This run uses the IHP SG13G2 PDK with a modified .lib file. The gates' delay, capacitance and power values were changed, so the results differ from those of the original IHP SG13G2. The other PDK files (.lef, .gds, wire RC) are unchanged.

===== src/rtl/demux_pkg.sv =====
// Shared definitions for the 1-to-4 demux sequencer and the downstream demux.
// Channel width, channel count and FSM state encoding live here.
package demux_pkg;

   localparam int NUM_CH = 4;
   localparam int SEL_W  = 2;

   typedef logic [SEL_W-1:0] sel_t;

   // 2'b11 is left unnamed on purpose; the FSM treats it as illegal and recovers to IDLE.
   typedef enum logic [1:0] {
      IDLE  = 2'b00,
      DRIVE = 2'b01,
      GAP   = 2'b10
   } state_e;

   function automatic sel_t nextChannel(input sel_t ch);
      return sel_t'((int'(ch) + 1) % NUM_CH);
   endfunction

endpackage


===== src/rtl/demux_sequencer_if.sv =====
// Upstream handshake plus demux-facing outputs of the sequencer.
// The master side feeds symbols in; the slave side is the sequencer itself.
interface demux_sequencer_if
   import demux_pkg::*;
#(
   parameter int CNT_W = 8
);

   logic             in_valid;
   logic             in_ready;
   logic             in_data;
   sel_t             in_addr;
   logic             mode;
   logic             D;
   sel_t             S;
   logic             busy;
   logic [CNT_W-1:0] sym_count;

   modport master (
      output in_valid, in_data, in_addr, mode,
      input  in_ready, D, S, busy, sym_count
   );

   modport slave (
      input  in_valid, in_data, in_addr, mode,
      output in_ready, D, S, busy, sym_count
   );

endinterface


===== src/rtl/demux_hold_timer.sv =====
// Loadable down-counter that tells the sequencer when a symbol's hold time is over.
// Loaded with HOLD_CYCLES-1 on accept, so done fires in the last DRIVE cycle.
module demux_hold_timer #(
   parameter int HOLD_CYCLES = 4
) (
   input  logic clk,
   input  logic rst_n,
   input  logic load_i,
   input  logic en_i,
   output logic done_o
);

   localparam logic [7:0] LOAD_VAL = 8'(HOLD_CYCLES - 1);

   logic [7:0] count_q, count_d;

   always_comb begin
      count_d = count_q;
      if (load_i) begin
         count_d = LOAD_VAL;
      end else if (en_i && (count_q != 8'd0)) begin
         count_d = count_q - 8'd1;
      end
   end

   assign done_o = en_i && (count_q == 8'd0);

   always_ff @(posedge clk or negedge rst_n) begin
      if (!rst_n) begin
         count_q <= 8'd0;
      end else begin
         count_q <= count_d;
      end
   end

endmodule


===== src/rtl/demux_sequencer.sv =====
// Drives one data bit and a channel select to the 1-to-4 demux for HOLD_CYCLES,
// then blanks D for a cycle so the select never changes while D is high.
module demux_sequencer
   import demux_pkg::*;
#(
   parameter int HOLD_CYCLES = 4,
   parameter int CNT_W       = 8
) (
   input  logic             clk,
   input  logic             rst_n,
   demux_sequencer_if.slave bus
);

   state_e           state_q, state_d;
   logic             data_q, data_d;
   sel_t             addr_q, addr_d;
   sel_t             rrPtr_q, rrPtr_d;
   logic             dOut_q, dOut_d;
   sel_t             sel_q, sel_d;
   logic             ready_q, ready_d;
   logic             busy_q, busy_d;
   logic [CNT_W-1:0] symCount_q, symCount_d;
   logic             accept;
   logic             holdDone;

   assign accept = (state_q == IDLE) && ready_q && bus.in_valid;

   demux_hold_timer #(
      .HOLD_CYCLES (HOLD_CYCLES)
   ) u_holdTimer (
      .clk    (clk),
      .rst_n  (rst_n),
      .load_i (accept),
      .en_i   (state_q == DRIVE),
      .done_o (holdDone)
   );

   // Mode is looked at only here, so flipping it mid-symbol cannot move S.
   always_comb begin
      state_d    = state_q;
      data_d     = data_q;
      addr_d     = addr_q;
      rrPtr_d    = rrPtr_q;
      symCount_d = symCount_q;
      case (state_q)
         IDLE: begin
            if (accept) begin
               state_d = DRIVE;
               data_d  = bus.in_data;
               if (bus.mode) begin
                  addr_d  = rrPtr_q;
                  rrPtr_d = nextChannel(rrPtr_q);
               end else begin
                  addr_d = bus.in_addr;
               end
            end
         end
         DRIVE: begin
            if (holdDone) begin
               state_d = GAP;
            end
         end
         GAP: begin
            state_d    = IDLE;
            symCount_d = symCount_q + CNT_W'(1);
         end
         default: begin
            state_d = IDLE;
         end
      endcase
   end

   // Outputs are computed from the next state so they line up with it after the edge.
   always_comb begin
      dOut_d  = 1'b0;
      sel_d   = sel_q;
      busy_d  = (state_d != IDLE);
      ready_d = (state_d == IDLE) && !accept;
      if (state_d == DRIVE) begin
         dOut_d = data_d;
         sel_d  = addr_d;
      end
   end

   always_ff @(posedge clk or negedge rst_n) begin
      if (!rst_n) begin
         state_q    <= IDLE;
         data_q     <= 1'b0;
         addr_q     <= '0;
         rrPtr_q    <= '0;
         dOut_q     <= 1'b0;
         sel_q      <= '0;
         ready_q    <= 1'b0;
         busy_q     <= 1'b0;
         symCount_q <= '0;
      end else begin
         state_q    <= state_d;
         data_q     <= data_d;
         addr_q     <= addr_d;
         rrPtr_q    <= rrPtr_d;
         dOut_q     <= dOut_d;
         sel_q      <= sel_d;
         ready_q    <= ready_d;
         busy_q     <= busy_d;
         symCount_q <= symCount_d;
      end
   end

   assign bus.in_ready  = ready_q;
   assign bus.D         = dOut_q;
   assign bus.S         = sel_q;
   assign bus.busy      = busy_q;
   assign bus.sym_count = symCount_q;

endmodule


===== src/flat_wrapper.sv =====
// flat-port wrapper written by rule: the top's interface ports become plain ports
module demux_sequencer_flat import demux_pkg::*;
#(
   parameter int HOLD_CYCLES = 4,
   parameter int CNT_W       = 8
)
  (clk, rst_n, bus_in_valid, bus_in_data, bus_in_addr, bus_mode, bus_in_ready, bus_D, bus_S, bus_busy, bus_sym_count);
  demux_sequencer_if #(.CNT_W(CNT_W)) bus_i ();
  input  logic clk;
  input  logic rst_n;
  input wire logic [$bits(bus_i.in_valid)-1:0] bus_in_valid;
  input wire logic [$bits(bus_i.in_data)-1:0] bus_in_data;
  input wire logic [$bits(bus_i.in_addr)-1:0] bus_in_addr;
  input wire logic [$bits(bus_i.mode)-1:0] bus_mode;
  output wire logic [$bits(bus_i.in_ready)-1:0] bus_in_ready;
  output wire logic [$bits(bus_i.D)-1:0] bus_D;
  output wire logic [$bits(bus_i.S)-1:0] bus_S;
  output wire logic [$bits(bus_i.busy)-1:0] bus_busy;
  output wire logic [$bits(bus_i.sym_count)-1:0] bus_sym_count;
  assign bus_i.in_valid = bus_in_valid;
  assign bus_i.in_data = bus_in_data;
  assign bus_i.in_addr = bus_in_addr;
  assign bus_i.mode = bus_mode;
  assign bus_in_ready = bus_i.in_ready;
  assign bus_D = bus_i.D;
  assign bus_S = bus_i.S;
  assign bus_busy = bus_i.busy;
  assign bus_sym_count = bus_i.sym_count;
  demux_sequencer #(.HOLD_CYCLES(HOLD_CYCLES), .CNT_W(CNT_W)) u_core (.clk(clk), .rst_n(rst_n), .bus(bus_i));
endmodule

===== config.mk =====
export PLATFORM = ihp-sg13g2
export DESIGN_NAME = demux_sequencer_flat
export DESIGN_NICKNAME = d
export VERILOG_FILES = /design/src/rtl/demux_pkg.sv /design/src/rtl/demux_sequencer_if.sv /design/src/rtl/demux_hold_timer.sv /design/src/rtl/demux_sequencer.sv /design/src/flat_wrapper.sv
export SDC_FILE = /design/constraint.sdc
export NUM_CORES = 1
export LEC_CHECK = 0
export BUFFER_PORTS_ARGS = -buffer_cell sg13g2_buf_1
export CELL_PAD_IN_SITES_DETAIL_PLACEMENT = 1
export CELL_PAD_IN_SITES_GLOBAL_PLACEMENT = 2
export CORE_MARGIN = 20
export CORE_UTILIZATION = 40
export CTS_BUF_LIST = sg13g2_buf_4 sg13g2_buf_8
export DETAILED_ROUTE_END_ITERATION = 6
export LIB_FILES = /design/modified/sg13g2_stdcell_typ_1p20V_25C.lib
export PLACE_DENSITY = 0.82
export SETUP_SLACK_MARGIN = 0.4
export SLEW_MARGIN = 20
export SYNTH_ARGS = -nofsm -noshare
export SYNTH_HDL_FRONTEND = slang
export SYNTH_SLANG_ARGS = --single-unit

===== constraint.sdc =====
create_clock -name clk -period 2.8 [get_ports clk]
set_input_delay 0.56 -clock clk [delete_from_list [all_inputs] [get_ports clk]]
set_output_delay 0.56 -clock clk [all_outputs]
set_load 0.05 [all_outputs]

===== ihp-sg13g2_excerpts/config.mk =====
# From ihp-sg13g2/config.mk (excerpt)
# The design's config.mk overrides what is set with ?=.
export DONT_USE_CELLS += \
sg13g2_lgcp_1 \
sg13g2_sighold \
sg13g2_slgcp_1 \
sg13g2_dfrbp_2
export IO_PLACER_V ?= Metal2
export IO_PLACER_H ?= Metal3
export MIN_ROUTING_LAYER    ?= Metal2
export MAX_ROUTING_LAYER    ?= Metal5

===== ihp-sg13g2_excerpts/tech.lef =====
# From ihp-sg13g2/lef/sg13g2_tech.lef (excerpt)
LAYER Metal2
  TYPE ROUTING ;
  DIRECTION VERTICAL ;
  PITCH 0.48 ;
  WIDTH 0.20 ;
END Metal2
LAYER Metal3
  TYPE ROUTING ;
  DIRECTION HORIZONTAL ;
  PITCH 0.42 ;
  WIDTH 0.20 ;
END Metal3
LAYER Metal4
  TYPE ROUTING ;
  DIRECTION VERTICAL ;
  PITCH 0.48 ;
  WIDTH 0.20 ;
END Metal4
LAYER Metal5
  TYPE ROUTING ;
  DIRECTION HORIZONTAL ;
  PITCH 0.42 ;
  WIDTH 0.20 ;
END Metal5
# From ihp-sg13g2/lef/sg13g2_stdcell.lef (excerpt)
SITE CoreSite
  CLASS CORE ;
  SIZE 0.48 BY 3.78 ;
END CoreSite

===== ihp-sg13g2_excerpts/setRC.tcl =====
# From ihp-sg13g2/setRC.tcl (excerpt)
# kohm/um and pF/um, for estimates until the routed wires are extracted.
set_layer_rc -layer Metal2 -resistance 2.53519E-03 -capacitance 1.69121E-04
set_layer_rc -layer Metal3 -resistance 1.54329E-03 -capacitance 1.82832E-04
set_layer_rc -layer Metal4 -resistance 6.31424E-04 -capacitance 1.66454E-04
set_layer_rc -layer Metal5 -resistance 6.84051E-04 -capacitance 8.57431E-05
set_wire_rc -signal -resistance 2.07259E-03 -capacitance 1.73072E-04
set_wire_rc -clock -resistance 2.48603E-03 -capacitance 1.44812E-04

===== ihp-sg13g2_excerpts/modified/cells.lib =====
/* modified .lib: these are not the original PDK's values */
/* An excerpt, not the whole library; the values are the modified ones that the flow read. It holds,
   for a selection of cell families, the type with the most total area after synthesis of run 1. It
   also covers part of the worst setup path after synthesis of run 1. Delay tables are given for
   some arcs of that path, cut to the rows and columns near its slews and loads. Of an arc's
   conditions, only those that set its delay on the path are kept. The other tables are samples, cut
   to their first index points. Everything else is left out. */
/* /design/modified/sg13g2_stdcell_typ_1p20V_25C.lib (modified) */
library (sg13g2_stdcell_typ_1p20V_25C) {
  delay_model : table_lookup;
  capacitive_load_unit (1,pf);
  leakage_power_unit : "1pW";
  time_unit : "1ns";
  voltage_unit : "1V";
  nom_voltage : 1.2;
  power_lut_template (POWER_7x7ds1) {
    variable_1 : input_transition_time;
    variable_2 : total_output_net_capacitance;
  }
  lu_table_template (TIMING_DELAY_7x7ds1) {
    variable_1 : input_net_transition;
    variable_2 : total_output_net_capacitance;
  }
  power_lut_template (passive_POWER_7x1ds1) {
    variable_1 : input_transition_time;
  }
  cell (sg13g2_a21oi_1) {
    area : 9.072;
    cell_leakage_power : 89.2921;
    pin (Y) {
      direction : "output";
      function : "!((A1*A2)+B1)";
      timing () {
        related_pin : "A1";
        timing_sense : negative_unate;
        timing_type : combinational;
        cell_rise (TIMING_DELAY_7x7ds1) {
          index_1 ("0.0186, 0.0966");
          index_2 ("0.001, 0.0234");
          values ( \
            "0.0511321, 0.194786", \
            "0.0791861, 0.230167" \
          );
        }
      }
      internal_power () {
        related_pin : "B1";
        rise_power (POWER_7x7ds1) {
          index_1 ("0.0186, 0.0966, 0.174");
          index_2 ("0.001, 0.0234, 0.039");
          values ( \
            "0.00222683, 0.00267113, 0.00263014", \
            "0.0021678, 0.00242401, 0.0024717", \
            "0.00232072, 0.002348, 0.00240708" \
          );
        }
      }
    }
    pin (A1) {
      direction : "input";
      capacitance : 0.00295364;
      rise_capacitance : 0.0029262;
      fall_capacitance : 0.00298108;
    }
    pin (A2) {
      direction : "input";
      capacitance : 0.0029885;
      rise_capacitance : 0.0030339;
      fall_capacitance : 0.0029431;
    }
    pin (B1) {
      direction : "input";
      capacitance : 0.00282072;
      rise_capacitance : 0.00288982;
      fall_capacitance : 0.00275163;
    }
  }
  cell (sg13g2_and2_1) {
    area : 9.072;
    cell_leakage_power : 207.791;
    pin (X) {
      direction : "output";
      function : "(A*B)";
      timing () {
        related_pin : "B";
        timing_sense : positive_unate;
        timing_type : combinational;
        cell_rise (TIMING_DELAY_7x7ds1) {
          index_1 ("0.0186, 0.0966");
          index_2 ("0.001, 0.0234");
          values ( \
            "0.0531483, 0.10478", \
            "0.0763365, 0.128561" \
          );
        }
      }
    }
    pin (A) {
      direction : "input";
      capacitance : 0.00310192;
      rise_capacitance : 0.00310413;
      fall_capacitance : 0.0030997;
    }
    pin (B) {
      direction : "input";
      capacitance : 0.00309407;
      rise_capacitance : 0.00315919;
      fall_capacitance : 0.00302894;
    }
  }
  cell (sg13g2_buf_1) {
    area : 7.2576;
    cell_leakage_power : 134.587;
    pin (X) {
      direction : "output";
      function : "A";
      timing () {
        related_pin : "A";
        timing_sense : positive_unate;
        timing_type : combinational;
        cell_rise (TIMING_DELAY_7x7ds1) {
          index_1 ("0.0186, 0.0966");
          index_2 ("0.001, 0.0234");
          values ( \
            "0.0656052, 0.152216", \
            "0.109526, 0.196981" \
          );
        }
      }
    }
    pin (A) {
      direction : "input";
      capacitance : 0.00242183;
      rise_capacitance : 0.00245322;
      fall_capacitance : 0.00239043;
    }
  }
  cell (sg13g2_dfrbpq_1) {
    area : 48.9888;
    cell_leakage_power : 658.566;
    pin (Q) {
      direction : "output";
      function : "IQ";
      timing () {
        related_pin : "CLK";
        timing_sense : non_unate;
        timing_type : rising_edge;
        cell_rise (TIMING_DELAY_7x7ds1) {
          index_1 ("0.0186, 0.0966, 0.174");
          index_2 ("0.001, 0.0234");
          values ( \
            "0.196953, 0.279161", \
            "0.244293, 0.327225", \
            "0.276636, 0.359415" \
          );
        }
      }
    }
    pin (CLK) {
      direction : "input";
      capacitance : 0.00365598;
      rise_capacitance : 0.00391954;
      fall_capacitance : 0.00334848;
      internal_power () {
        rise_power (passive_POWER_7x1ds1) {
          index_1 ("0.0186, 0.0966");
          values ( \
            "0.00972118, 0.00938124" \
          );
        }
      }
    }
    pin (D) {
      direction : "input";
      capacitance : 0.0018739;
      rise_capacitance : 0.00186058;
      fall_capacitance : 0.00188723;
    }
    pin (RESET_B) {
      direction : "input";
      capacitance : 0.00671439;
      rise_capacitance : 0.0067275;
      fall_capacitance : 0.00670346;
    }
    ff (IQ,IQN) {
      clear : "RESET_B'";
      clocked_on : "CLK";
      next_state : "D";
    }
  }
  cell (sg13g2_inv_1) {
    area : 5.4432;
    cell_leakage_power : 86.9444;
    pin (Y) {
      direction : "output";
      function : "!(A)";
      timing () {
        related_pin : "A";
        timing_sense : negative_unate;
        timing_type : combinational;
        cell_rise (TIMING_DELAY_7x7ds1) {
          index_1 ("0.0186, 0.0966, 0.174");
          index_2 ("0.001, 0.0234");
          values ( \
            "0.01748, 0.0721624", \
            "0.0338584, 0.108272", \
            "0.0420404, 0.136876" \
          );
        }
      }
    }
    pin (A) {
      direction : "input";
      capacitance : 0.0030395;
      rise_capacitance : 0.00309435;
      fall_capacitance : 0.00298465;
    }
  }
  cell (sg13g2_mux2_1) {
    area : 18.144;
    cell_leakage_power : 288.217;
    pin (X) {
      direction : "output";
      function : "(!S*A0)+(S*A1)";
      timing () {
        related_pin : "S";
        timing_sense : negative_unate;
        timing_type : combinational;
        when : "(A0 * !A1)";
        cell_rise (TIMING_DELAY_7x7ds1) {
          index_1 ("0.0186, 0.0966, 0.174");
          index_2 ("0.001, 0.0234");
          values ( \
            "0.0993833, 0.158931", \
            "0.128022, 0.18766", \
            "0.145833, 0.205448" \
          );
        }
      }
    }
    pin (A0) {
      direction : "input";
      capacitance : 0.00375374;
      rise_capacitance : 0.00381106;
      fall_capacitance : 0.00369641;
    }
    pin (A1) {
      direction : "input";
      capacitance : 0.00389422;
      rise_capacitance : 0.00395132;
      fall_capacitance : 0.00383713;
    }
    pin (S) {
      direction : "input";
      capacitance : 0.00681792;
      rise_capacitance : 0.0068804;
      fall_capacitance : 0.00675544;
    }
  }
  cell (sg13g2_nand2_1) {
    area : 7.2576;
    cell_leakage_power : 129.993;
    pin (Y) {
      direction : "output";
      function : "!(A*B)";
      timing () {
        related_pin : "B";
        timing_sense : negative_unate;
        timing_type : combinational;
        cell_fall (TIMING_DELAY_7x7ds1) {
          index_1 ("0.0186, 0.0966");
          index_2 ("0.001, 0.0234, 0.039");
          values ( \
            "0.0469816, 0.171755, 0.257091", \
            "0.0799905, 0.22118, 0.307568" \
          );
        }
      }
    }
    pin (A) {
      direction : "input";
      capacitance : 0.00285707;
      rise_capacitance : 0.00289836;
      fall_capacitance : 0.00281578;
    }
    pin (B) {
      direction : "input";
      capacitance : 0.00294834;
      rise_capacitance : 0.00306507;
      fall_capacitance : 0.0028316;
    }
  }
  cell (sg13g2_nand2b_2) {
    area : 14.5152;
    pin (Y) {
      direction : "output";
      function : "!(!A_N*B)";
      timing () {
        related_pin : "A_N";
        timing_sense : positive_unate;
        timing_type : combinational;
        cell_fall (TIMING_DELAY_7x7ds1) {
          index_1 ("0.0966, 0.174, 0.3294");
          index_2 ("0.001, 0.0468");
          values ( \
            "0.163999, 0.303686", \
            "0.199042, 0.340448", \
            "0.250861, 0.395592" \
          );
        }
      }
    }
    pin (A_N) {
      direction : "input";
      capacitance : 0.00217768;
      rise_capacitance : 0.00220977;
      fall_capacitance : 0.00214561;
    }
    pin (B) {
      direction : "input";
      capacitance : 0.0055595;
      rise_capacitance : 0.0056513;
      fall_capacitance : 0.00546771;
    }
  }
  cell (sg13g2_nor2_1) {
    area : 7.2576;
    cell_leakage_power : 71.3142;
    pin (Y) {
      direction : "output";
      function : "!(A+B)";
      timing () {
        related_pin : "A";
        timing_sense : negative_unate;
        timing_type : combinational;
        cell_rise (TIMING_DELAY_7x7ds1) {
          index_1 ("0.0186, 0.0966");
          index_2 ("0.001, 0.0234, 0.039");
          values ( \
            "0.0369142, 0.152167, 0.231172", \
            "0.0577373, 0.179555, 0.258826" \
          );
        }
      }
    }
    pin (A) {
      direction : "input";
      capacitance : 0.00307109;
      rise_capacitance : 0.0030423;
      fall_capacitance : 0.00309987;
    }
    pin (B) {
      direction : "input";
      capacitance : 0.00294825;
      rise_capacitance : 0.0030227;
      fall_capacitance : 0.00287379;
    }
  }
  cell (sg13g2_o21ai_1) {
    area : 9.072;
    cell_leakage_power : 116.509;
    pin (Y) {
      direction : "output";
      function : "!((A1+A2)*B1)";
      timing () {
        related_pin : "A1";
        timing_sense : negative_unate;
        timing_type : combinational;
        cell_rise (TIMING_DELAY_7x7ds1) {
          index_1 ("0.0186, 0.0966");
          index_2 ("0.001, 0.0234");
          values ( \
            "0.0634994, 0.212446", \
            "0.0905809, 0.24323" \
          );
        }
      }
    }
    pin (A1) {
      direction : "input";
      capacitance : 0.00380985;
      rise_capacitance : 0.00391452;
      fall_capacitance : 0.00370518;
    }
    pin (A2) {
      direction : "input";
      capacitance : 0.00377488;
      rise_capacitance : 0.00398612;
      fall_capacitance : 0.00356364;
    }
    pin (B1) {
      direction : "input";
      capacitance : 0.00362688;
      rise_capacitance : 0.00372857;
      fall_capacitance : 0.00352519;
    }
  }
  cell (sg13g2_or4_1) {
    area : 14.5152;
    cell_leakage_power : 127.832;
    pin (X) {
      direction : "output";
      function : "(A+B+C+D)";
      timing () {
        related_pin : "A";
        timing_sense : positive_unate;
        timing_type : combinational;
        cell_rise (TIMING_DELAY_7x7ds1) {
          index_1 ("0.0186, 0.0966");
          index_2 ("0.001, 0.0234");
          values ( \
            "0.0709275, 0.144051", \
            "0.116162, 0.189124" \
          );
        }
      }
    }
    pin (A) {
      direction : "input";
      capacitance : 0.00232906;
      rise_capacitance : 0.00234092;
      fall_capacitance : 0.00231721;
    }
    pin (B) {
      direction : "input";
      capacitance : 0.00224744;
      rise_capacitance : 0.00227903;
      fall_capacitance : 0.00221585;
    }
    pin (C) {
      direction : "input";
      capacitance : 0.00221795;
      rise_capacitance : 0.00226383;
      fall_capacitance : 0.00217208;
    }
    pin (D) {
      direction : "input";
      capacitance : 0.00214406;
      rise_capacitance : 0.00223791;
      fall_capacitance : 0.00205021;
    }
  }
  cell (sg13g2_xnor2_1) {
    area : 14.5152;
    cell_leakage_power : 200.61;
    pin (Y) {
      direction : "output";
      function : "!(A^B)";
      timing () {
        related_pin : "A";
        timing_sense : non_unate;
        timing_type : combinational;
        cell_rise (TIMING_DELAY_7x7ds1) {
          index_1 ("0.0186, 0.0966");
          index_2 ("0.001, 0.0234, 0.039");
          values ( \
            "0.0451488, 0.154724, 0.229368", \
            "0.0680084, 0.181424, 0.25637" \
          );
        }
      }
      internal_power () {
        related_pin : "B";
        rise_power (POWER_7x7ds1) {
          index_1 ("0.0186, 0.0966, 0.174");
          index_2 ("0.001, 0.0234");
          values ( \
            "0.0070001, 0.00697101", \
            "0.00670337, 0.00684211", \
            "0.00670828, 0.00685437" \
          );
        }
      }
    }
    pin (A) {
      direction : "input";
      capacitance : 0.00742076;
      rise_capacitance : 0.00746457;
      fall_capacitance : 0.00737695;
    }
    pin (B) {
      direction : "input";
      capacitance : 0.00671657;
      rise_capacitance : 0.00674469;
      fall_capacitance : 0.00668845;
    }
  }
}

Results with the modified .lib:
* Yosys cells after proc, flatten, opt, wreduce, memory -nomap -nowiden
Cells that the tools add are included.
W data, S select, Z words.
** Cells by class
- $add $sub $neg :: 3
- Eq/ne operators :: 3
- Reductions and logical operators :: 13
- Muxes and demuxes :: 11
** Operator list (count)
- $mux W8 :: 2
- $mux W2 :: 5
- $add A8 B1 Y8 const B :: 1
- $logic_not A8 Y1 :: 1
- $reduce_bool A8 Y1 :: 1
- $sub A8 B1 Y8 const B :: 1
- $logic_and A1 B1 Y1 :: 5
- $eq A2 B1 Y1 const B :: 2
- $logic_not A2 Y1 :: 2
- $pmux W2 S2 :: 1
- $reduce_bool A2 Y1 :: 2
- $mux W1 :: 3
- $reduce_and A3 Y1 :: 1
- $add A2 B1 Y2 const B :: 1
- $eq A2 B2 Y1 const B :: 1
- $logic_not A1 Y1 :: 1
** Word-level totals
- Logic and storage cells :: 40
- Bits of input ports :: 7
- Flip-flop bits (word level) :: 28

* Longest topological paths before layout
Gate-level depths: netlist of run 1.
- Depth in word-level cells :: 7
- Gate-level depth with buffers :: 5
- Gate-level depth less buffers :: 4

* Modules after synthesis
A second synthesis of run 1 with hierarchy kept.
** Unflattened totals
- Cell total of the unflattened synthesis :: 105
- Area total of the unflattened synthesis :: 2289.8 um^2
** Modules (own cells, without submodules)
- demux_sequencer :: times used 1, area each 1462.4 um^2, cells an instance 57
- demux_hold_timer :: times used 1, area each 827.4 um^2, cells an instance 48

* Least setup slack after synthesis of run 1
OpenSTA, ideal clock, no wires.
- Path type :: input to register
- From :: input bus_in_valid
- To :: register u_core.dOut_q, in the netlist u_core.bus.D
- Path buffers :: 0
- Path slack :: 1.542 ns
- Arrival time :: 1.113 ns
- Cell stages on the path :: 4
- Data required time :: 2.655 ns
- Cell sequence :: nand2_1 nand2b_2 mux2_1 and2_1
** On the way
- Elaborated cells between the ends (all ways) :: 7
- Those cells by class :: eq/ne: 1; mux: 5; reduce/logical: 1
** RTL lines
- start, declared :: RTL line flat_wrapper.sv:11 : input wire logic [$bits(bus_i.in_valid)-1:0] bus_in_valid;
- $logic_and A1 B1 Y1 :: RTL line demux_sequencer.sv:26 : assign accept = (state_q == IDLE) && ready_q && bus.in_valid;
- $mux W1 :: RTL line demux_sequencer.sv:47 : if (accept) begin
- $mux W1 :: RTL line demux_sequencer.sv:45 : case (state_q)
- via u_core.data_d :: RTL line demux_sequencer.sv:15 : logic data_q, data_d;
- $mux W1 :: RTL line demux_sequencer.sv:79 : if (state_d == DRIVE) begin
- via u_core.dOut_d :: RTL line demux_sequencer.sv:18 : logic dOut_q, dOut_d;
- end signal, assigned :: RTL line demux_sequencer.sv:101 : dOut_q <= dOut_d;
- end, declared :: RTL line demux_sequencer.sv:18
The timed path passes the listed nets, and every way through them passes these cells.
A chain may end at the register's enable or synchronous reset.

* Worst setup path in the final report of run 1
- From :: register u_core.symCount_q[2], in the netlist u_core.bus.sym_count[2]
- To :: output bus_sym_count[2]
** RTL lines
- start, declared :: RTL line demux_sequencer.sv:22 : logic [CNT_W-1:0] symCount_q, symCount_d;
- start signal, assigned :: RTL line demux_sequencer.sv:105 : symCount_q <= symCount_d;
- end, declared :: RTL line flat_wrapper.sv:19 : output wire logic [$bits(bus_i.sym_count)-1:0] bus_sym_count;
No word-level cell between the ends.

* Cells and area after synthesis of run 1, for the excerpt's cell types
** Cells by type
- dfrbpq_1 :: count 28, total area 1371.7 um^2
- xnor2_1 :: count 8, total area 116.1 um^2
- a21oi_1 :: count 8, total area 72.6 um^2
- mux2_1 :: count 4, total area 72.6 um^2
- o21ai_1 :: count 8, total area 72.6 um^2
- nand2_1 :: count 9, total area 65.3 um^2
- nor2_1 :: count 8, total area 58.1 um^2
- inv_1 :: count 7, total area 38.1 um^2
- nand2b_2 :: count 2, total area 29.0 um^2
- or4_1 :: count 2, total area 29.0 um^2
- and2_1 :: count 1, total area 9.1 um^2
- buf_1 :: count 1, total area 7.3 um^2
- types not in the excerpt (12) :: count 25, total area 268.5 um^2
- all cells :: count 111, total area 2209.9 um^2

* Worst setup path after synthesis of run 1, arc by arc
OpenSTA, ideal clock, no wires.
** Start of the path
- Path type :: input to register
- Arrival at the input port :: 0.5600 ns
** Arcs
- nand2_1 :: pins B -> Y, edge in and out rise -> fall, input slew 0.0000 ns, load 0.0077 pF, arc delay 0.0754 ns, output arrival 0.6354 ns
- nand2b_2 :: pins A_N -> Y, edge in and out fall -> fall, input slew 0.1316 ns, load 0.0300 pF, arc delay 0.2687 ns, output arrival 0.9041 ns
- mux2_1 :: pins S -> X, edge in and out fall -> rise, input slew 0.1425 ns, load 0.0050 pF, arc delay 0.1493 ns, output arrival 1.0534 ns
- and2_1 :: pins B -> X, edge in and out rise -> rise, input slew 0.0343 ns, load 0.0019 pF, arc delay 0.0598 ns, output arrival 1.1132 ns
** End of the path
- Arrival time :: 1.1132 ns
- Data required time :: 2.6551 ns
- Path slack :: 1.5419 ns

Results with the modified .lib:
==> qor.txt, run 1 <==
Die Area = 13,100 um^2
Vias = 862
Total Nets Final = 146
Worst-path clk slew = 0.07 ns
Predominant post-synthesis flop cell = dfrbpq_1
CP Data Arrival Time = 0.92 ns
Largest area contributor in the netlist = dfrbpq_1
Worst EP required = 2.24 ns
Via density = 6.29
Kind of critical path = flop to primary output
Endpoint of the worst hold path = u_core.rrPtr_q[1]
Tap cell count = 0
Grt ovf = 0
Slew @ Worst Pin = 0.369 ns
Max_slew headroom = 85.3%
Avg Cell Area, Syn = 19.9 um^2
Largest net degree at the start of global routing = 9
Hold depth = 1
Fin. max-slew vios = 0
Worst R2R Start = u_core.u_holdTimer.count_q[0]
Max stage delay on crit path = 0.33 ns
Crit path launch = u_core.bus.sym_count[2]
Ys Warns = 1
Clock Tree Buf Depth = 2
Worst R2R End = u_core.u_holdTimer.count_q[2]
Dpl cell area = 2360 um^2
Cell variety after synth = 24
Max-fanout violation count = 0
Final period util = 52.8%
Netlist Area Pre-Place = 2210 um^2
Maxcap violations = 0
WL/cell = 26.4 um
Worst Reg-to-Reg Cells = 4
Post-Syn Nets = 118
Largest delay share family, worst path = buffers and inverters
Die height = 114 um
Synth area leaders = dfrbpq_1, xnor2_1, a21oi_1, mux2_1, o21ai_1
FMAX = 0.676 GHz
Setup bufs post-CTS = 0
Layout area overhead = 10.2%
Post-cts resize count = 0
Final Wtd Congestion = 0.488
Iteration-0 DRC Markers = 23
Placed wire-length estimate = 2.79 mm
Drt first pass iters = 4
Slowest CP cell = buf_1
Htree depth = 2
PwrDens = 254 nW/um^2
Peak VDD IR = 0.000996 V
Setup crit start kind = flop
RSZ-0062 raised after global routing = no
Min Hold Slack = 0.354 ns
CTS root buf = buf_4
DRC = 0
Antenna-violating nets left = 0
Core area = 5030 um^2
Antenna violations before repair = 0
HP Class = flop to flop
Worst Path Buf+Inv = 1
Static Leak = 192 nW
Setup TNS Final = 0 ns
Reg2Reg Setup Slack = 1.56 ns
CP cell instances = buf_1
Finished Core Util = 48.4%
Ant diodes = 0
Yosys top cell area share = 62.1%
Skew-Pair Late Insertion Delay = 0.28 ns
Vias in the first global route = 946
Num rows = 18
IO Port Bufs = 19
HP Start = u_core.rrPtr_q[1]
CTS tree = done
Final setup fails = 0
Total CTS buffers = 5
Drt total wl = 3.62 mm
Most numerous cell in the Yosys netlist = dfrbpq_1
FF+latch count, synth = 28
Final hold violation count = 0
Clock sink total = 28
Seq/Total Area, Yosys = 62.1%
Synth cell count leaders = dfrbpq_1, nand2_1
First-pass GRT wire length = 5.90 mm
Status = finished, final reports clean
Fin area = 2430 um^2
IO Count = 20
Critical Path Fanout Max = 6
Worst clock skew = 0.00736 ns
Critical path endpoint category = primary output
Die width = 114 um
Total Routing Usage GR = 4.28%
Hold-fix buffers at CTS = 0
Fraction of layout instances using a drive strength above 1 = 8.03%
Starting density of the core = 43.9%
Fin crit period = 1.48 ns
Mapped Cells = 111
layout by cell type (no fill, tap or decap), drive strengths merged, types with 4 or more instances in the layout:
cell type   n
buf        27
mux2        4
nor3        6
nand2      10
a21oi       8
inv         7
nand2b      5
dfrbpq     28
nor2        9
xnor2       8
nand3       5
o21ai       8
how the worst max path moves through the flow:
stage,endpoint,slack [ns],cells past startpoint
floorplan,u_core.bus.D,1.54,4
global placement,u_core.u_holdTimer.count_q[4],1.34,2
detailed placement,u_core.addr_q[0],1.30,2
CTS,bus_sym_count[2],1.30,1
global route,bus_sym_count[2],1.26,1
finish,bus_sym_count[2],1.32,1
registers in the layout, summed over array words and instances, names as in the netlist:
signal / count
u_core.data_q: 1
u_core.state_q: 2
u_core.bus.D: 1
u_core.rrPtr_q: 2
u_core.bus.S: 2
u_core.bus.busy: 1
u_core.addr_q: 2
u_core.u_holdTimer.count_q: 8
u_core.bus.in_ready: 1
u_core.bus.sym_count: 8
power breakdown:
part,internal (mW),switching (mW)
combinational,0.00320,0.00747
sequential,0.451,0
clock,0.0610,0.0943
per-layer routing:
metal   up-vias  track usage (%)  routed length, um
Metal1      455                -                  -
Metal2      404             10.6               1910
Metal3        3             6.93               1690
Metal4        0                0                 19
Metal5        -                0                  0
logic make-up after synthesis:
group           count (synthesis)  share of synthesized area, %
flops                          28                          62.1
compound gates                 18                          7.80
mux                             4                          3.28
simple gates                   43                          18.2
buf+inv                         8                          2.05
xor+xnor                       10                          6.57
layout make-up:
class	count	area, um^2
Fill cell	330	2590
Sequential cell	28	1370
Multi-Input combinational cell	75	793
Timing Repair Buffer	22	160
Clock buffer	5	72.6
Inverter	7	38.1
stage by stage:
step           power, mW  std cells  setup slack (ns)
3_5_place_dp       0.472        132              1.30
5_1_grt            0.636        137              1.26
3_3_place_gp       0.471        132              1.34
6_report           0.618        137              1.32
4_1_cts            0.621        137              1.30
2_1_floorplan      0.463        111              1.54
Note: power is estimated with default switching activity, not from simulation.
==> inputs of run 2 (changes only) <==
- CORE_UTILIZATION: 40 -> 36
- PLACE_DENSITY: 0.82 -> 0.78
- clock period: 2.8 -> 1.3 ns (I/O delays scaled with it)
Results with the modified .lib:
==> qor.txt, run 2 (synthesis gave the netlist of run 1 again) <==
Status = finished, final reports clean
Total Routing Usage GR = 4.33% (+0.054 points)
Area of the multi-input gates = 905 um^2 (+14%)
Total Nets Final = 188 (+29%)
Slew @ Worst Pin = 0.234 ns (-0.135 ns)
CTS root buf = buf_4
IO Port Bufs = 19 (unchanged)
Final setup fails = 0 (unchanged)
Most frequent cells in the layout = buf_1, dfrbpq_2, buf_8, inv_1, dfrbpq_1
Tap cell count = 0 (unchanged)
FMAX = 0.886 GHz
Static Leak = 212 nW (+10%)
Die width = 118 um (+3.5%)
Starting density of the core = 37.6% (-6.3 points)
Maxcap violations = 0 (unchanged)
Kind of critical path = flop to flop
Iteration-0 DRC Markers = 50 (+120%)
Clock sink total = 28 (unchanged)
Peak VDD IR = 0.00365 V (+270%)
WL/cell = 24.2 um (-8.4%)
Layout area overhead = 42.3%
Worst clock skew = 0.0119 ns (+0.00457 ns)
Register area = 1400 um^2 (+2.4%)
CTS tree = done
Drt total wl = 4.41 mm (+22%)
Place WS = 0.155 ns (-1.15 ns)
Critical path endpoint category = flop
Commonest non-fill, non-tap cell in the layout = buf_1
Critical Path Fanout Max = 5 (-1)
Worst EP required = 1.44 ns (-0.80 ns)
Clock Tree Buf Depth = 2 (unchanged)
DRC = 0 (unchanged)
Die height = 118 um (+3.5%)
Setup TNS Final = 0 ns (unchanged)
Total CTS buffers = 5 (unchanged)
IO Count = 20 (unchanged)
Core area = 5880 um^2 (+17%)
Max-fanout violation count = 0 (unchanged)
Die Area = 14,000 um^2 (+7.2%)
Fraction of layout instances using a drive strength above 1 = 39.0% (+31 points)
Antenna violations before repair = 0 (unchanged)
Final period util = 86.9%
Antenna-violating nets left = 0 (unchanged)
Min Hold Slack = 0.207 ns (-0.147 ns)
Fin crit period = 1.13 ns
Final Wtd Congestion = 0.467 (-4.2%)
Ant diodes = 0 (unchanged)
Fin. max-slew vios = 0 (unchanged)
Worst Reg-to-Reg Cells = 5 (+1)
Hold-fix buffers at CTS = 0 (unchanged)
First-pass GRT wire length = 6.78 mm (+15%)
Max_slew headroom = 90.7% (+5.4 points)
Skew-Pair Late Insertion Delay = 0.28 ns (about the same)
Grt ovf = 0 (unchanged)
Drt first pass iters = 4 (unchanged)
Post-route setup slack = 0.171 ns (-1.15 ns)
Vias in the first global route = 1,060 (+12%)
Largest net degree at the start of global routing = 9 (unchanged)
Setup crit start kind = flop
Hold depth = 2 (+1)
HP Class = input pin to flop
Worst-path clk slew = 0.09 ns (+0.02 ns)
Final hold violation count = 0 (unchanged)
PwrDens = 435 nW/um^2 (+72%)
Htree depth = 2 (unchanged)
RSZ-0062 raised after global routing = yes
Vias = 1,032 (+20%)
CP Data Arrival Time = 1.27 ns (+0.35 ns)
Via density = 5.67 (-9.9%)
Fillers = 375 (+14%)
Placed wire-length estimate = 3.00 mm (+7.4%)
Num rows = 20 (+2)
[run 2: cell count changes in the layout (fill, tap and decap cells not counted), sizes merged]
cell	change
inv	+3
buf	+42
[run 2: per-stage QoR]
step	utilization [%]	power (mW)	cells	area, um^2
after floorplan	-	0.999	111	2260
after global placement	41.7	1.02	136	2450
after detailed placement	41.7	1.02	136	2450
after CTS	51.2	1.37	170	3010
after global routing	53.5	1.40	182	3140
final	53.5	1.37	182	3140
[run 2: what timing repair did]
action | 4_1_cts | 5_1_grt
pin swaps | 13 | 9
gates resized for setup | 54 | 12
setup buffers | 26 | 12
endpoints found under the setup margin | 37 | 38
[run 2: area by class of cell]
cell class              count  area share (%)
inverters                   7            1.21
repair buffers             64            22.5
clock inverters             3           0.519
flip-flops and latches     28            44.7
clock buffers               5            2.31
multi-input cells          75            28.8
[run 2: worst paths after layout]
check	startpoint	end	slack, ns
min	bus_in_data	u_core.data_q	0.21
max reg2reg	u_core.state_q[1]	u_core.u_holdTimer.count_q[5]	0.17
max in group asynchronous	rst_n	u_core.bus.sym_count[0]	0.60
min reg2reg	u_core.rrPtr_q[1]	u_core.rrPtr_q[1]	0.36
min in group asynchronous	rst_n	u_core.state_q[1]	0.38
max	u_core.state_q[1]	u_core.u_holdTimer.count_q[5]	0.17
[run 2: critical path: stages, from the launching register on]
cell and delay, ns:
dfrbpq_2 0.29, nand2b_2 0.22, a21o_2 0.21, buf_1 0.12, nor3_2 0.06, nand2b_1 0.10
[run 2: report_power, final]
group,total (mW),switching (mW),internal (mW)
clock,0.366,0.226,0.140
combinational,0.0279,0.0182,0.00969
sequential,0.975,0,0.975
total,1.37,0.244,1.12
[run 2: metal layers]
layer | up-vias | global-route usage (%) | wire [um]
Metal2 | 472 | 12.6 | 2750
Metal1 | 544 | - | -
Metal3 | 16 | 5.68 | 1590
Metal4 | 0 | 0 | 71
Metal5 | - | 0 | 0
==> inputs of run 3 (changes only) <==
- GPL_TIMING_DRIVEN: default -> 0
Results with the modified .lib:
==> qor.txt, run 3 (synthesis gave the netlist of run 1 again) <==
Worst R2R Start = u_core.state_q[1]
Commonest non-fill, non-tap cell in the layout = buf_1
Die Area = 14,000 um^2 (unchanged)
Finished Core Util = 52.4% (-1.0 points)
Worst Reg-to-Reg Cells = 4 (-1)
Fraction of layout instances using a drive strength above 1 = 41.6% (+2.6 points)
DRC = 0 (unchanged)
Total Routing Usage GR = 4.28% (-0.051 points)
Place WS = 0.141 ns (-0.0137 ns)
CP Data Arrival Time = 1.26 ns (about the same)
Clock power share = 26.1% (-0.6 points)
Ant diodes = 0 (unchanged)
Reg2Reg Setup Slack = 0.17 ns (about the same)
Placed wire-length estimate = 2.78 mm (-7.5%)
Fin crit period = 1.13 ns (+0.00119 ns)
Skew-Pair Late Insertion Delay = 0.29 ns (about the same)
Via density = 5.58 (-1.5%)
Htree depth = 2 (unchanged)
IO Port Bufs = 19 (unchanged)
Hold-fix buffers at CTS = 0 (unchanged)
Kind of critical path = flop to flop
FMAX = 0.885 GHz (-0.11%)
Vias in the first global route = 981 (-7.5%)
Largest net degree at the start of global routing = 9 (unchanged)
Most frequent cells in the layout = buf_1, dfrbpq_2, buf_8, inv_1, nand2_2
Fillers = 374 (-0.27%)
Num rows = 20 (unchanged)
Worst-path clk slew = 0.08 ns (about the same)
Final Wtd Congestion = 0.468 (+0.15%)
Total CTS buffers = 5 (unchanged)
Critical Path Fanout Max = 5 (unchanged)
Clock sink total = 28 (unchanged)
Clock Tree Buf Depth = 2 (unchanged)
Reg power frac = 72.0% (+0.8 points)
Hold depth = 2 (unchanged)
Antenna violations before repair = 0 (unchanged)
Maxcap violations = 0 (unchanged)
Final setup fails = 0 (unchanged)
Combinational Power Share = 1.9% (about the same)
Layout area overhead = 39.5%
Net switching share of the total power = 17.2% (-0.65 points)
Static Leak = 220 nW (+3.9%)
HP Start = bus_in_data
WL/cell = 24.6 um (+1.6%)
CTS root buf = buf_4
Setup crit start kind = flop
Die width = 118 um (unchanged)
CTS tree = done
Iteration-0 DRC Markers = 30 (-40%)
Fin. max-slew vios = 0 (unchanged)
Post-route setup slack = 0.170 ns (-0.00119 ns)
Tot Pwr = 1.36 mW (-0.85%)
First-pass GRT wire length = 6.42 mm (-5.4%)
Core area = 5880 um^2 (unchanged)
Tap cell count = 0 (unchanged)
Final hold violation count = 0 (unchanged)
Starting density of the core = 37.6% (unchanged)
PwrDens = 440 nW/um^2 (+1.1%)
Die height = 118 um (unchanged)
HP Class = input pin to flop
Slew @ Worst Pin = 0.384 ns (+0.150 ns)
Drt total wl = 4.26 mm (-3.4%)
IO Count = 20 (unchanged)
RSZ-0062 raised after global routing = yes
Max_slew headroom = 84.7% (-6.0 points)
NetSw = 0.233 mW (-4.4%)
Worst EP required = 1.43 ns (about the same)
Max-fanout violation count = 0 (unchanged)
Endpoint of the worst hold path = u_core.data_q
Grt ovf = 0 (unchanged)
Internal = 1.12 mW (about the same)
Total Nets Final = 179 (-4.8%)
Worst clock skew = 0.00697 ns (-0.00496 ns)
Setup TNS Final = 0 ns (unchanged)
Vias = 966 (-6.4%)
Worst R2R End = u_core.state_q[1]
Peak VDD IR = 0.00265 V (-27%)
Drt first pass iters = 4 (unchanged)
Antenna-violating nets left = 0 (unchanged)
Critical path endpoint category = flop
Final period util = 87.0% (+0.092 points)
Status = finished, final reports clean
[run 3: cell type report]
type	instances	area, um^2	share of cell area, %
multi-input cells	75	893	29.0
plain buffers	1	9.07	0.294
clock buffers	5	72.6	2.35
clock inverters	3	16.3	0.530
inverters	7	38.1	1.24
flip-flops and latches	28	1410	45.7
repair buffers	54	644	20.9
[run 3: worst max path at each step]
stage / start / endpoint / cells after the start
after floorplan: u_core.bus.sym_count[3] / u_core.bus.sym_count[7] / 4
after global placement: rst_n / u_core.bus.sym_count[3] / 1
after detailed placement: u_core.state_q[1] / u_core.u_holdTimer.count_q[0] / 4
after CTS: u_core.state_q[1] / u_core.u_holdTimer.count_q[6] / 4
after global routing: u_core.u_holdTimer.count_q[3] / u_core.state_q[1] / 4
final: u_core.state_q[1] / u_core.state_q[1] / 4
[run 3: stage by stage]
step	instances	hold slack, ns	instance area [um^2]
floorplan	111	0.304	2260
global placement	130	0.326	2400
detailed placement	135	0.328	2430
CTS	165	0.190	2960
global route	173	0.179	3080
finish	173	0.201	3080
[run 3: metal layers]
metal	routed length (um)	track usage (%)
Metal2	2640	12.4
Metal3	1600	5.66
Metal4	15	0
Metal5	0	0
[run 3: power groups by stage]
stage	Combinational [mW]	Sequential (mW)	Clock [mW]
after floorplan	0.00393	0.995	0
after global placement	0.0220	0.996	0
after detailed placement	0.0262	0.994	0
after CTS	0.0263	0.975	0.367
after global routing	0.0280	0.974	0.395
final	0.0259	0.976	0.355
[run 3: worst max-delay path: stages, from the launching register on]
cell	delay [ns]
dfrbpq_2	0.27
nand2b_2	0.20
or4_1	0.29
buf_1	0.14
nor3_2	0.08
[run 3: what timing repair did]
| action | in CTS | in global routing |
|---|---|---|
| resized for setup | 55 | 14 |
| hold endpoints to repair | 0 | 0 |
| setup endpoints to repair | 37 | 38 |
| setup buffers | 22 | 8 |
| pin swaps | 12 | 6 |
